**config.mk**
```make
export PLATFORM = ihp-sg13g2
export DESIGN_NAME = gshare_ctrl
export DESIGN_NICKNAME = d
export VERILOG_FILES = /design/src/rtl/gshare_ctrl.sv
export SDC_FILE = /design/constraint.sdc
export NUM_CORES = 1
export LEC_CHECK = 0
export ABC_AREA = 1
export BUFFER_PORTS_ARGS = -buffer_cell sg13g2_buf_1
export CELL_PAD_IN_SITES_DETAIL_PLACEMENT = 2
export CELL_PAD_IN_SITES_GLOBAL_PLACEMENT = 2
export CORE_MARGIN = 24
export CORE_UTILIZATION = 40
export CTS_BUF_LIST = sg13g2_buf_2 sg13g2_buf_4 sg13g2_buf_8
export CTS_CLUSTER_DIAMETER = 150
export DETAILED_ROUTE_END_ITERATION = 10
export PLACE_DENSITY = 0.95
export RECOVER_POWER = 50
export SETUP_SLACK_MARGIN = 0.3
export SLEW_MARGIN = 0
export SYNTH_ARGS = -nofsm -noshare
export SYNTH_HDL_FRONTEND = slang
export SYNTH_SLANG_ARGS = --single-unit
```
**constraint.sdc**
```tcl
create_clock -name clk -period 3.8 [get_ports clk]
set_input_delay 0.76 -clock clk [delete_from_list [all_inputs] [get_ports clk]]
set_output_delay 0.76 -clock clk [all_outputs]
set_load 0.02 [all_outputs]
```
**src/rtl/gshare_ctrl.sv**
```systemverilog
// Gshare branch predictor controller: 16 two-bit counters indexed by address XOR
// speculative global history, with arbitrated predict/update ports and a table re-init sequencer.
module gshare_ctrl (
  input  logic        clk,
  input  logic        rst_n,
  input  logic        pred_req,
  input  logic [3:0]  pred_adrs,
  output logic        pred_gnt,
  output logic        pred_valid,
  output logic        pred_taken,
  output logic [3:0]  pred_idx,
  output logic [3:0]  pred_hist,
  input  logic        upd_req,
  input  logic [3:0]  upd_idx,
  input  logic [3:0]  upd_hist,
  input  logic        upd_taken,
  input  logic        upd_mispred,
  output logic        upd_gnt,
  input  logic        init_start,
  output logic        busy,
  output logic [3:0]  ghist,
  output logic [15:0] sram_out
);

  typedef enum logic [1:0] {IDLE, UPD_WR, INIT} state_t;

  state_t      state_q, state_d;
  logic [1:0]  cnt_q [16];
  logic [3:0]  ghist_q, ghist_d;
  logic [1:0]  starv_q, starv_d;
  logic [3:0]  init_ptr_q;
  logic [3:0]  wr_idx_q;
  logic        wr_taken_q;
  logic        pred_valid_q, pred_taken_q;
  logic [3:0]  pred_idx_q, pred_hist_q;
  logic [3:0]  lookup_idx;
  logic        lookup_bit;
  logic        unused_hist_msb;

  function automatic logic [1:0] sat_step(input logic [1:0] c, input logic taken);
    if (taken) sat_step = (c == 2'b11) ? c : c + 2'b01;
    else       sat_step = (c == 2'b00) ? c : c - 2'b01;
  endfunction

  assign lookup_idx      = pred_adrs ^ ghist_q;
  assign lookup_bit      = cnt_q[lookup_idx][1];
  assign unused_hist_msb = upd_hist[3];

  always_comb begin
    state_d  = state_q;
    ghist_d  = ghist_q;
    starv_d  = starv_q;
    pred_gnt = 1'b0;
    upd_gnt  = 1'b0;
    case (state_q)
      IDLE: begin
        if (init_start) begin
          state_d = INIT;
          ghist_d = 4'h0;
        end else if (upd_req && !(pred_req && starv_q == 2'd2)) begin
          // Updates normally win; a waiting predict gets through after two update grants.
          upd_gnt = 1'b1;
          state_d = UPD_WR;
          if (upd_mispred) ghist_d = {upd_hist[2:0], upd_taken};
          if (pred_req)    starv_d = starv_q + 2'd1;
        end else if (pred_req) begin
          pred_gnt = 1'b1;
          ghist_d  = {ghist_q[2:0], lookup_bit};
          starv_d  = 2'd0;
        end
      end
      UPD_WR:  state_d = IDLE;
      INIT:    if (init_ptr_q == 4'hf) state_d = IDLE;
      default: state_d = IDLE;
    endcase
  end

  always_ff @(posedge clk or negedge rst_n) begin
    if (!rst_n) begin
      state_q    <= IDLE;
      ghist_q    <= 4'h0;
      starv_q    <= 2'd0;
      init_ptr_q <= 4'h0;
      wr_idx_q   <= 4'h0;
      wr_taken_q <= 1'b0;
    end else begin
      state_q    <= state_d;
      ghist_q    <= ghist_d;
      starv_q    <= starv_d;
      init_ptr_q <= (state_q == INIT) ? init_ptr_q + 4'h1 : 4'h0;
      if (upd_gnt) begin
        wr_idx_q   <= upd_idx;
        wr_taken_q <= upd_taken;
      end
    end
  end

  // Counter table: one write per cycle, either the init sweep or the deferred training write.
  always_ff @(posedge clk or negedge rst_n) begin
    if (!rst_n) begin
      for (int k = 0; k < 16; k++) cnt_q[k] <= 2'b01;
    end else if (state_q == INIT) begin
      cnt_q[init_ptr_q] <= 2'b01;
    end else if (state_q == UPD_WR) begin
      cnt_q[wr_idx_q] <= sat_step(cnt_q[wr_idx_q], wr_taken_q);
    end
  end

  always_ff @(posedge clk or negedge rst_n) begin
    if (!rst_n) begin
      pred_valid_q <= 1'b0;
      pred_taken_q <= 1'b0;
      pred_idx_q   <= 4'h0;
      pred_hist_q  <= 4'h0;
    end else begin
      pred_valid_q <= pred_gnt;
      if (pred_gnt) begin
        pred_taken_q <= lookup_bit;
        pred_idx_q   <= lookup_idx;
        pred_hist_q  <= ghist_q;
      end
    end
  end

  always_comb begin
    for (int k = 0; k < 16; k++) sram_out[k] = cnt_q[k][1];
  end

  assign pred_valid = pred_valid_q;
  assign pred_taken = pred_taken_q;
  assign pred_idx   = pred_idx_q;
  assign pred_hist  = pred_hist_q;
  assign busy       = (state_q == UPD_WR) || (state_q == INIT);
  assign ghist      = ghist_q;

endmodule

```
**ihp-sg13g2_excerpts/config.mk**
```make
# Excerpt of ihp-sg13g2/config.mk
# The design's config.mk overrides what is set with ?=.
export DONT_USE_CELLS += \
sg13g2_lgcp_1 \
sg13g2_sighold \
sg13g2_slgcp_1 \
sg13g2_dfrbp_2
export IO_PLACER_V ?= Metal2
export IO_PLACER_H ?= Metal3
export CORE_MARGIN ?= 17.5
export PLACE_DENSITY ?= 0.65
export MIN_ROUTING_LAYER    ?= Metal2
export MAX_ROUTING_LAYER    ?= Metal5
```
**ihp-sg13g2_excerpts/tech.lef**
```lef
# Excerpt of ihp-sg13g2/lef/sg13g2_tech.lef
LAYER Metal2
  TYPE ROUTING ;
  DIRECTION VERTICAL ;
  PITCH 0.48 ;
  WIDTH 0.20 ;
END Metal2
LAYER Metal3
  TYPE ROUTING ;
  DIRECTION HORIZONTAL ;
  PITCH 0.42 ;
  WIDTH 0.20 ;
END Metal3
LAYER Metal4
  TYPE ROUTING ;
  DIRECTION VERTICAL ;
  PITCH 0.48 ;
  WIDTH 0.20 ;
END Metal4
LAYER Metal5
  TYPE ROUTING ;
  DIRECTION HORIZONTAL ;
  PITCH 0.42 ;
  WIDTH 0.20 ;
END Metal5
# Excerpt of ihp-sg13g2/lef/sg13g2_stdcell.lef
SITE CoreSite
  CLASS CORE ;
  SIZE 0.48 BY 3.78 ;
END CoreSite
```
**ihp-sg13g2_excerpts/setRC.tcl**
```tcl
# Excerpt of ihp-sg13g2/setRC.tcl
# kohm/um and pF/um, for estimates until the routed wires are extracted.
set_layer_rc -layer Metal2 -resistance 2.53519E-03 -capacitance 1.69121E-04
set_layer_rc -layer Metal3 -resistance 1.54329E-03 -capacitance 1.82832E-04
set_layer_rc -layer Metal4 -resistance 6.31424E-04 -capacitance 1.66454E-04
set_layer_rc -layer Metal5 -resistance 6.84051E-04 -capacitance 8.57431E-05
set_wire_rc -signal -resistance 2.07259E-03 -capacitance 1.73072E-04
set_wire_rc -clock -resistance 2.48603E-03 -capacitance 1.44812E-04
```
**ihp-sg13g2_excerpts/cells.lib**
```liberty
/* An excerpt, not the whole library; the values are those that the flow read. Cells: for some kinds
   of gate, the type with the most total area after synthesis of run 1. Some cells of the worst
   setup path after synthesis of run 1 are included. Delay tables are given for some arcs of that
   path, cut to the rows and columns near its slews and loads. Everything else is left out. */
/* ihp-sg13g2/lib/sg13g2_stdcell_typ_1p20V_25C.lib */
library (sg13g2_stdcell_typ_1p20V_25C) {
  delay_model : table_lookup;
  capacitive_load_unit (1,pf);
  leakage_power_unit : "1pW";
  time_unit : "1ns";
  voltage_unit : "1V";
  nom_temperature : 25;
  nom_voltage : 1.2;
  operating_conditions (sg13g2_stdcell_typ_1p20V_25C) {
    process : 1;
    temperature : 25;
    voltage : 1.2;
  }
  lu_table_template (TIMING_DELAY_7x7ds1) {
    variable_1 : input_net_transition;
    variable_2 : total_output_net_capacitance;
  }
  cell (sg13g2_buf_1) {
    area : 7.2576;
    pin (X) {
      direction : "output";
      function : "A";
      timing () {
        related_pin : "A";
        timing_sense : positive_unate;
        timing_type : combinational;
        cell_rise (TIMING_DELAY_7x7ds1) {
          index_1 ("0.174, 0.3294");
          index_2 ("0.039, 0.0648");
          values ( \
            "0.214343, 0.286279", \
            "0.246186, 0.317797" \
          );
        }
      }
    }
    pin (A) {
      direction : "input";
      capacitance : 0.00226339;
      rise_capacitance : 0.00229273;
      fall_capacitance : 0.00223405;
    }
  }
  cell (sg13g2_dfrbpq_1) {
    area : 48.9888;
    cell_leakage_power : 510.516;
    pin (Q) {
      direction : "output";
      function : "IQ";
    }
    pin (CLK) {
      direction : "input";
      capacitance : 0.00276968;
      rise_capacitance : 0.00296935;
      fall_capacitance : 0.00253673;
    }
    pin (D) {
      direction : "input";
      capacitance : 0.00141962;
      rise_capacitance : 0.00140953;
      fall_capacitance : 0.00142972;
    }
    pin (RESET_B) {
      direction : "input";
      capacitance : 0.00508666;
      rise_capacitance : 0.00509659;
      fall_capacitance : 0.00507838;
    }
    ff (IQ,IQN) {
      clear : "RESET_B'";
      clocked_on : "CLK";
      next_state : "D";
    }
  }
  cell (sg13g2_inv_1) {
    area : 5.4432;
    pin (Y) {
      direction : "output";
      function : "!(A)";
      timing () {
        related_pin : "A";
        timing_sense : negative_unate;
        timing_type : combinational;
        cell_fall (TIMING_DELAY_7x7ds1) {
          index_1 ("0.0186, 0.0966, 0.174");
          index_2 ("0.001, 0.0234");
          values ( \
            "0.0198838, 0.0721482", \
            "0.0396842, 0.11785", \
            "0.0504068, 0.151895" \
          );
        }
      }
    }
    pin (A) {
      direction : "input";
      capacitance : 0.00286745;
      rise_capacitance : 0.0029192;
      fall_capacitance : 0.00281571;
    }
  }
  cell (sg13g2_nand2_1) {
    area : 7.2576;
    cell_leakage_power : 81.2456;
    pin (Y) {
      direction : "output";
      function : "!(A*B)";
      timing () {
        related_pin : "A";
        timing_sense : negative_unate;
        timing_type : combinational;
        cell_rise (TIMING_DELAY_7x7ds1) {
          index_1 ("0.0186, 0.0966");
          index_2 ("0.001, 0.0234, 0.039");
          values ( \
            "0.022718, 0.0868603, 0.130096", \
            "0.0437056, 0.129513, 0.174291" \
          );
        }
      }
    }
    pin (A) {
      direction : "input";
      capacitance : 0.00288593;
      rise_capacitance : 0.00292764;
      fall_capacitance : 0.00284422;
    }
    pin (B) {
      direction : "input";
      capacitance : 0.00297812;
      rise_capacitance : 0.00309603;
      fall_capacitance : 0.0028602;
    }
  }
  cell (sg13g2_nand3_1) {
    area : 9.072;
    pin (Y) {
      direction : "output";
      function : "!(A*B*C)";
      timing () {
        related_pin : "C";
        timing_sense : negative_unate;
        timing_type : combinational;
        cell_fall (TIMING_DELAY_7x7ds1) {
          index_1 ("0.0186, 0.0966");
          index_2 ("0.001, 0.0234");
          values ( \
            "0.0571511, 0.192513", \
            "0.0828929, 0.223763" \
          );
        }
      }
    }
    pin (A) {
      direction : "input";
      capacitance : 0.00287977;
      rise_capacitance : 0.00291574;
      fall_capacitance : 0.0028438;
    }
    pin (B) {
      direction : "input";
      capacitance : 0.00300949;
      rise_capacitance : 0.00311491;
      fall_capacitance : 0.00290407;
    }
    pin (C) {
      direction : "input";
      capacitance : 0.00297917;
      rise_capacitance : 0.00310025;
      fall_capacitance : 0.00285809;
    }
  }
  cell (sg13g2_nor3_2) {
    area : 16.3296;
    pin (Y) {
      direction : "output";
      function : "!(A+B+C)";
      timing () {
        related_pin : "C";
        timing_sense : negative_unate;
        timing_type : combinational;
        cell_rise (TIMING_DELAY_7x7ds1) {
          index_1 ("0.0186, 0.0966");
          index_2 ("0.001, 0.0468");
          values ( \
            "0.0462979, 0.253526", \
            "0.0695274, 0.282839" \
          );
        }
      }
    }
    pin (A) {
      direction : "input";
      capacitance : 0.00575969;
      rise_capacitance : 0.00569391;
      fall_capacitance : 0.00582547;
    }
    pin (B) {
      direction : "input";
      capacitance : 0.0057518;
      rise_capacitance : 0.00575015;
      fall_capacitance : 0.00575344;
    }
    pin (C) {
      direction : "input";
      capacitance : 0.00557185;
      rise_capacitance : 0.00574315;
      fall_capacitance : 0.00540054;
    }
  }
  cell (sg13g2_o21ai_1) {
    area : 9.072;
    cell_leakage_power : 126.64;
    pin (Y) {
      direction : "output";
      function : "!((A1+A2)*B1)";
    }
    pin (A1) {
      direction : "input";
      capacitance : 0.00337155;
      rise_capacitance : 0.00346418;
      fall_capacitance : 0.00327892;
    }
    pin (A2) {
      direction : "input";
      capacitance : 0.0033406;
      rise_capacitance : 0.00352754;
      fall_capacitance : 0.00315366;
    }
    pin (B1) {
      direction : "input";
      capacitance : 0.00320963;
      rise_capacitance : 0.00329962;
      fall_capacitance : 0.00311964;
    }
  }
}
```
# Cells and area after synthesis of run 1, for the excerpt's cell types
[synth_cells_by_type] cell="dfrbpq_1" count=59 area_um2=2890.3
[synth_cells_by_type] cell="nand2_1" count=90 area_um2=653.2
[synth_cells_by_type] cell="o21ai_1" count=45 area_um2=408.2
[synth_cells_by_type] cell="nand3_1" count=44 area_um2=399.2
[synth_cells_by_type] cell="inv_1" count=58 area_um2=315.7
[synth_cells_by_type] cell="buf_1" count=21 area_um2=152.4
[synth_cells_by_type] cell="nor3_2" count=1 area_um2=16.3
[synth_cells_by_type] cell="other types (19)" count=153 area_um2=1574.4
[synth_cells_by_type] cell="all cells" count=471 area_um2=6409.8

# Worst setup path after synthesis of run 1, arc by arc
# Ideal clock, no wire load.
[synth_path_start] kind="in2out" input_arrival_ns=0.7600
[synth_arcs] cell="nand3_1" arc="C->Y" edge_in_out="rise->fall" input_transition_ns=0.0000 load_pF=0.0028 arc_delay_ns=0.0620 t_out_ns=0.8220
[synth_arcs] cell="nand2_1" arc="A->Y" edge_in_out="fall->rise" input_transition_ns=0.0538 load_pF=0.0119 arc_delay_ns=0.0681 t_out_ns=0.8902
[synth_arcs] cell="inv_1" arc="A->Y" edge_in_out="rise->fall" input_transition_ns=0.0634 load_pF=0.0111 arc_delay_ns=0.0616 t_out_ns=0.9517
[synth_arcs] cell="nor3_2" arc="C->Y" edge_in_out="fall->rise" input_transition_ns=0.0478 load_pF=0.0287 arc_delay_ns=0.1815 t_out_ns=1.1333
[synth_arcs] cell="buf_1" arc="A->X" edge_in_out="rise->rise" input_transition_ns=0.2134 load_pF=0.0484 arc_delay_ns=0.2486 t_out_ns=1.3819
[synth_path_end] t_arrival_ns=1.3819 required_ns=3.0400 path_slack_ns=1.6581

==> run_results.csv, run 1 <==
group,metric,value,unit
routing,first_pass_iters,4,
timing,hold-worst-slack,0.302,ns
timing,period_share,0.610,
clocking,hold_buffers,0,
floorplan,boundaryPins,52,
run_status,violations,"fanout limit",
power,total_power,2.50,mW
clocking,cts.sinks,59,
grt,antenna_found_initial,0,
placement,dpl_cell_area,6670,um^2
grt,grt_pass1_wl,30000,um
timing,tightest_slew,0.352,ns
cells_and_area,fill_cells,1050,
routing,initialDrtViolationCount,224,
clocking,cts_root_buf,"buf_4",
clocking,cts_setup_buffers,0,
synthesis,synth_area,6410,um^2
floorplan,core_area,15300,um^2
floorplan,nWellTaps,0,
floorplan,die_x,175,um
flow_run,maxCapViolCount,0,
timing,fmax,432,MHz
setup_path,r2r_setup_slack,1.77,ns
worst_hold_path,hold_path_class,"register to register",
setup_path,worst_ep_required_time,3.04,ns
grt,overflow,0,
setup_path,worst-path-max-fanout,4,
cells_and_area,multi_input_area,2840,um^2
cells_and_area,seq_area,2890,um^2
setup_path,reg2regPathDepth,12,
synthesis,synthCells,471,
setup_path,end_kind,"output port",
setup_path,startpoint_type,"input pin",
timing,setup_slack,1.48,ns
timing,maxSlewHeadroom,0.860,
floorplan,std_cell_rows,32,
grt,grt_use_total,0.0889,
timing,drv_fanout,1,
synthesis,yosys_warnings,1,
worst_hold_path,worstHoldEndpoint,"cnt_q[28]",
clocking,clock_latency,0.33,ns
clocking,clkTransAtPathRegs,0.03,ns
worst_hold_path,min_from,"cnt_q[28]",
timing,hold_viol_final,0,
floorplan,start_util,0.420,
synthesis,synth_area_leader_cell,"dfrbpq_1",
synthesis,synth_top_area_frac,0.451,
placement,io_buffers,50,
cells_and_area,nets,560,
placement,hpwl,13600,um
floorplan,die_area,30500,um^2
synthesis,ys_seq_area_frac,0.451,
cells_and_area,area_delta_synth_final,10.5,%
synthesis,synth_ff_type,"dfrbpq_1",
setup_path,r2r_end,"cnt_q[14]",
clocking,cts_max_path_buffers,2,
timing,tns,0,ns
power,peakVddDrop,5.86,mV
grt,grt_max_degree,17,
setup_path,crit_arrival,1.56,ns
setup_path,worstSetupPathType,"input pin to output port",
cells_and_area,drive_gt1_frac,0.0809,
synthesis,synth-seq-cells,59,
synthesis,synth_cell_types,26,
grt,grt_pass1_vias,3762,
run_status,status,"complete, but fails checks",
placement,dp.cells,522,
routing,vias,3640,
cells_and_area,antenna_cells,0,
timing,setup_viol,0,
cells_and_area,design_area,7080,um^2
power,leakagePower,526,nW
timing,fin_worst_skew,0.00823,ns
synthesis,syn_avg_cell_area,13.6,um^2
power,p_per_area,354,nW/um^2
synthesis,synth_top_cells_by_area,"dfrbpq_1 45%, nand2_1 10%, o21ai_1 6.4%",
clocking,htree_levels,4,
setup_path,r2r-start,"wr_idx_q[1]",
routing,wl_per_cell,36.4,um
clocking,cts_buffers,17,
cells_and_area,final_cells,544,
routing,drc,0,
routing,postRouteAntennaNets,0,
floorplan,fp.dieH,175,um
placement,dp_slack,1.54,ns
synthesis,synth_nets,490,
timing,rsz0062_at_grt,"false",
timing,period_minus_slack,2.32,ns
timing,final_max_slew_viol_count,0,
routing,vias_per_cell,6.69,
clocking,cts_tree,"done",
routing,wl,19800,um
clocking,cts.repair.resized,0,
placement,gp_congestion,0.482,
worst_hold_path,hold_depth,2,
cells_and_area,finish.utilization,0.464,
-- layout by cell type, fill, tap and decap left out --
cell and n:
a21o_1 4, a21oi_1 22, a22oi_1 12, and3_1 1, buf_1 78, buf_4 1, buf_8 16, dfrbpq_1 59
inv_1 63, inv_2 4, inv_4 2, mux2_1 5, nand2_1 90, nand2_2 11, nand2b_1 10, nand3_1 44
nand3b_1 5, nand4_1 5, nor2_1 43, nor2_2 10, nor3_1 10, nor4_1 1, o21ai_1 45, xor2_1 3
-- sequential cells by signal, summed over array words and instances (netlist names) --
signal / cells
wr_idx_q: 4
pred_taken: 1
pred_valid: 1
ghist: 4
pred_idx: 4
state_q: 2
cnt_q: 16
init_ptr_q: 4
sram_out: 16
starv_q: 2
pred_hist: 4
wr_taken_q: 1
-- synth_stat cells, drive strengths merged (3+ instances only) --
| cell type | instances |
|---|---|
| o21ai | 45 |
| buf | 27 |
| a22oi | 12 |
| nand2 | 101 |
| nor2 | 53 |
| xor2 | 3 |
| dfrbpq | 59 |
| a21oi | 22 |
| nand3b | 5 |
| nor3 | 10 |
| mux2 | 5 |
| nand4 | 5 |
| nand2b | 10 |
| a21o | 4 |
| inv | 64 |
| nand3 | 44 |
-- power breakdown --
| part | switching [mW] | internal [mW] |
|---|---|---|
| clock | 0.200 | 0.321 |
| combinational | 0.621 | 0.226 |
| sequential | 0.0988 | 1.04 |
| total | 0.920 | 1.58 |
-- critical path, cell delays in order --
cell	delay, ns
buf_1	0.07
nand3_1	0.10
nand2_1	0.10
inv_1	0.09
nor3_1	0.25
buf_1	0.19
-- cell type report --
class | instances | area share
Timing Repair Buffer | 78 | 0.0799
Inverter | 64 | 0.0518
Clock inverter | 5 | 0.00384
Multi-Input combinational cell | 321 | 0.401
Clock buffer | 17 | 0.0553
Sequential cell | 59 | 0.408
-- worst max path at each step --
stage | from | to | slack [ns] | cells after the start
after floorplan | pred_req | pred_gnt | 1.66 | 5
after global placement | init_start | upd_gnt | 1.64 | 5
after detailed placement | pred_req | pred_gnt | 1.54 | 6
after CTS | state_q[1] | busy | 1.55 | 5
after global routing | pred_req | pred_gnt | 1.37 | 6
final | pred_req | pred_gnt | 1.48 | 6
-- layer usage --
metal / track usage / wire [um]
Metal4: 0.00348 / 1350
Metal3: 0.118 / 7490
Metal2: 0.250 / 11000
Metal5: 0 / 0
-- cells by family after synthesis --
| family | Yosys count | synth area share |
|---|---|---|
| and+or+nand+nor | 230 | 0.300 |
| AOI/OAI and AO/OA | 83 | 0.123 |
| muxes | 5 | 0.0142 |
| buffers and inverters | 91 | 0.105 |
| DFF | 59 | 0.451 |
| xor gates and xnor gates | 3 | 0.00679 |
Power figures use the tool's default switching activity.
==> run 2, diff against run 1 <==
Settings changed: ABC_AREA 1 to 0, CORE_UTILIZATION 40 to 36, PLACE_DENSITY 0.95 to 0.89.
Clock period 3.8 ns to 1.9 ns, I/O delays scaled along.
==> run_results.csv, run 2 <==
group,metric,value,unit
synthesis,synth-seq-cells,59,
setup_path,crit_top_cell,"buf_1",
routing,vias_per_cell,6.93,
cells_and_area,fill_cells,1052,
timing,period_share,0.843,
cells_and_area,drive_gt1_frac,0.0900,
placement,hpwl,11200,um
setup_path,worstSetupPathType,"register to output port",
timing,tightest_slew,0.403,ns
synthesis,synth_ff_type,"dfrbpq_1",
floorplan,fp.dieH,176,um
setup_path,crit_arrival,1.22,ns
grt,grt_max_degree,17,
routing,initialDrtViolationCount,138,
synthesis,synth_top_cells_by_area,"dfrbpq_1 49%, mux4_1 8.4%, nand2_1 7.0%",
synthesis,synth_top_area_frac,0.492,
grt,grt_use_total,0.0642,
worst_hold_path,hold_depth,3,
synthesis,yosys_warnings,1,
floorplan,core_area,15900,um^2
floorplan,die_x,176,um
grt,overflow,0,
cells_and_area,multi_input_area,2590,um^2
clocking,cts_buffers,17,
worst_hold_path,worstHoldEndpoint,"wr_idx_q[0]",
routing,wl_per_cell,36.3,um
grt,grt_pass1_wl,22000,um
setup_path,slowest_stage,"dfrbpq_2",
setup_path,worst_ep_required_time,1.52,ns
power,peakVddDrop,24.6,mV
synthesis,synth_area,5870,um^2
clocking,cts_max_path_buffers,2,
timing,hold_viol_final,0,
placement,gp_congestion,0.536,
clocking,htree_levels,4,
timing,setup_viol,0,
setup_path,cp_cell_sequence,"buf_1, nand2b_1, buf_1, nand2_1, buf_1",
setup_path,end_kind,"output port",
synthesis,ys_seq_area_frac,0.492,
synthesis,synth_cell_types,32,
clocking,clock_latency,0.34,ns
grt,grt_pass1_vias,2927,
synthesis,synth_top_cells_by_count,"59 x dfrbpq_1, 57 x nand2_1, 40 x o21ai_1, 20 x nand3_1, 19 x buf_1",
cells_and_area,final_common_cell,"buf_1",
synthesis,synth_area_leader_cell,"dfrbpq_1",
routing,vias,2850,
worst_hold_path,hold_path_class,"input pin to register",
clocking,cts.sinks,59,
timing,drv_fanout,1,
power,leakagePower,600,nW
setup_path,path_buf_inv,3,
synthesis,yosysMostFrequentCell,"dfrbpq_1",
placement,dp.cells,375,
routing,postRouteAntennaNets,0,
setup_path,startpoint_type,"register",
floorplan,std_cell_rows,33,
setup_path,r2r_setup_slack,0.40,ns
timing,period_minus_slack,1.60,ns
floorplan,boundaryPins,52,
cells_and_area,layout_common_cells,"86 x buf_1, 57 x nand2_1, 56 x dfrbpq_1, 40 x o21ai_1, 20 x nand3_1",
power,p_per_area,749,nW/um^2
setup_path,reg2regPathDepth,8,
cells_and_area,seq_area,2900,um^2
setup_path,r2r-start,"wr_idx_q[0]",
timing,final_max_slew_viol_count,0,
cells_and_area,area_delta_synth_final,13.5,%
timing,fmax,624,MHz
routing,wl,14900,um
synthesis,synth_nets,343,
run_status,violations,"fanout limit",
floorplan,nWellTaps,0,
cells_and_area,nets,427,
setup_path,crit_family,"buffers and inverters",
synthesis,syn_avg_cell_area,18.1,um^2
routing,drc,0,
run_status,status,"complete, but fails checks",
timing,maxSlewHeadroom,0.839,
flow_run,maxCapViolCount,0,
cells_and_area,final_cells,411,
setup_path,r2r_end,"sram_out[14]",
worst_hold_path,min_from,"upd_idx[0]",
floorplan,start_util,0.369,
routing,first_pass_iters,4,
timing,fin_worst_skew,0.00518,ns
timing,rsz0062_at_grt,"true",
placement,io_buffers,50,
clocking,cts_root_buf,"buf_4",
timing,tns,0,ns
setup_path,worst-path-max-fanout,8,
clocking,clkTransAtPathRegs,0.03,ns
synthesis,synthCells,324,
clocking,cts_tree,"done",
setup_path,slowest_delay,0.23,ns
cells_and_area,antenna_cells,0,
grt,antenna_found_initial,0,
floorplan,die_area,30900,um^2
run 2: power breakdown:
part | switching [mW] | total, mW | internal (mW)
logic | 0.818 | 1.54 | 0.722
registers | 0.240 | 2.44 | 2.20
clock network | 0.370 | 1.01 | 0.642
total | 1.43 | 4.99 | 3.57
run 2: repair_timing:
action | in CTS | in global routing
setup buffers | 2 | 12
hold endpoints to repair | 0 | 0
gates resized for setup | 5 | 12
hold buffers | 0 | 0
pin swaps | 2 | 3
endpoints found under the setup margin | 26 | 15
run 2: area by class of cell:
class                           count  area share
Sequential cell                    59       0.435
Clock buffer                       17      0.0588
Clock inverter                      5     0.00408
Timing Repair Buffer               95       0.108
Inverter                            6     0.00490
Multi-Input combinational cell    229       0.389
run 2: logic make-up (layout without fill, tap and decap cells):
kind of cell,Yosys count,count (layout),share of synthesized area
AND/OR/NAND/NOR,129,129,0.192
AO/OA/AOI/OAI,69,69,0.113
flip-flops,59,59,0.492
buffers and inverters,36,123,0.0658
multiplexers,25,25,0.121
XOR/XNOR,6,6,0.0148
run 2: worst register-to-register path: stages (launching register included):
cell and delay (ns):
dfrbpq_1 0.18, buf_4 0.15, mux4_1 0.26, a22oi_1 0.14, buf_2 0.12, and3_1 0.13
o21ai_1 0.11, buf_1 0.15, o21ai_1 0.12
run 2: routing by layer:
layer	up-vias	global-route usage	wire, um
Metal5	-	0	32
Metal2	1386	0.170	8120
Metal1	1379	-	-
Metal3	83	0.0944	6220
Metal4	2	0.00175	557
run 2: worst max path at each step:
stage / startpoint / endpoint / cells past startpoint
3_3_place_gp: wr_idx_q[1] / sram_out[13] / 7
3_5_place_dp: wr_idx_q[1] / sram_out[14] / 7
6_report: state_q[1] / busy / 5
2_1_floorplan: pred_adrs[0] / ghist[0] / 5
5_1_grt: state_q[1] / busy / 5
4_1_cts: state_q[0] / busy / 5
run 2: metrics by stage:
stage          hold slack (ns)  power (mW)  setup slack [ns]   util  area, um^2
6_report                 0.227        4.99             0.298  0.418        6660
3_3_place_gp             0.275        3.85             0.236  0.384        6110
2_1_floorplan            0.262        3.56             0.487      -        5870
4_1_cts                  0.216        4.96             0.304  0.412        6560
3_5_place_dp             0.285        3.92             0.201  0.384        6110
5_1_grt                  0.204        5.24             0.160  0.418        6660
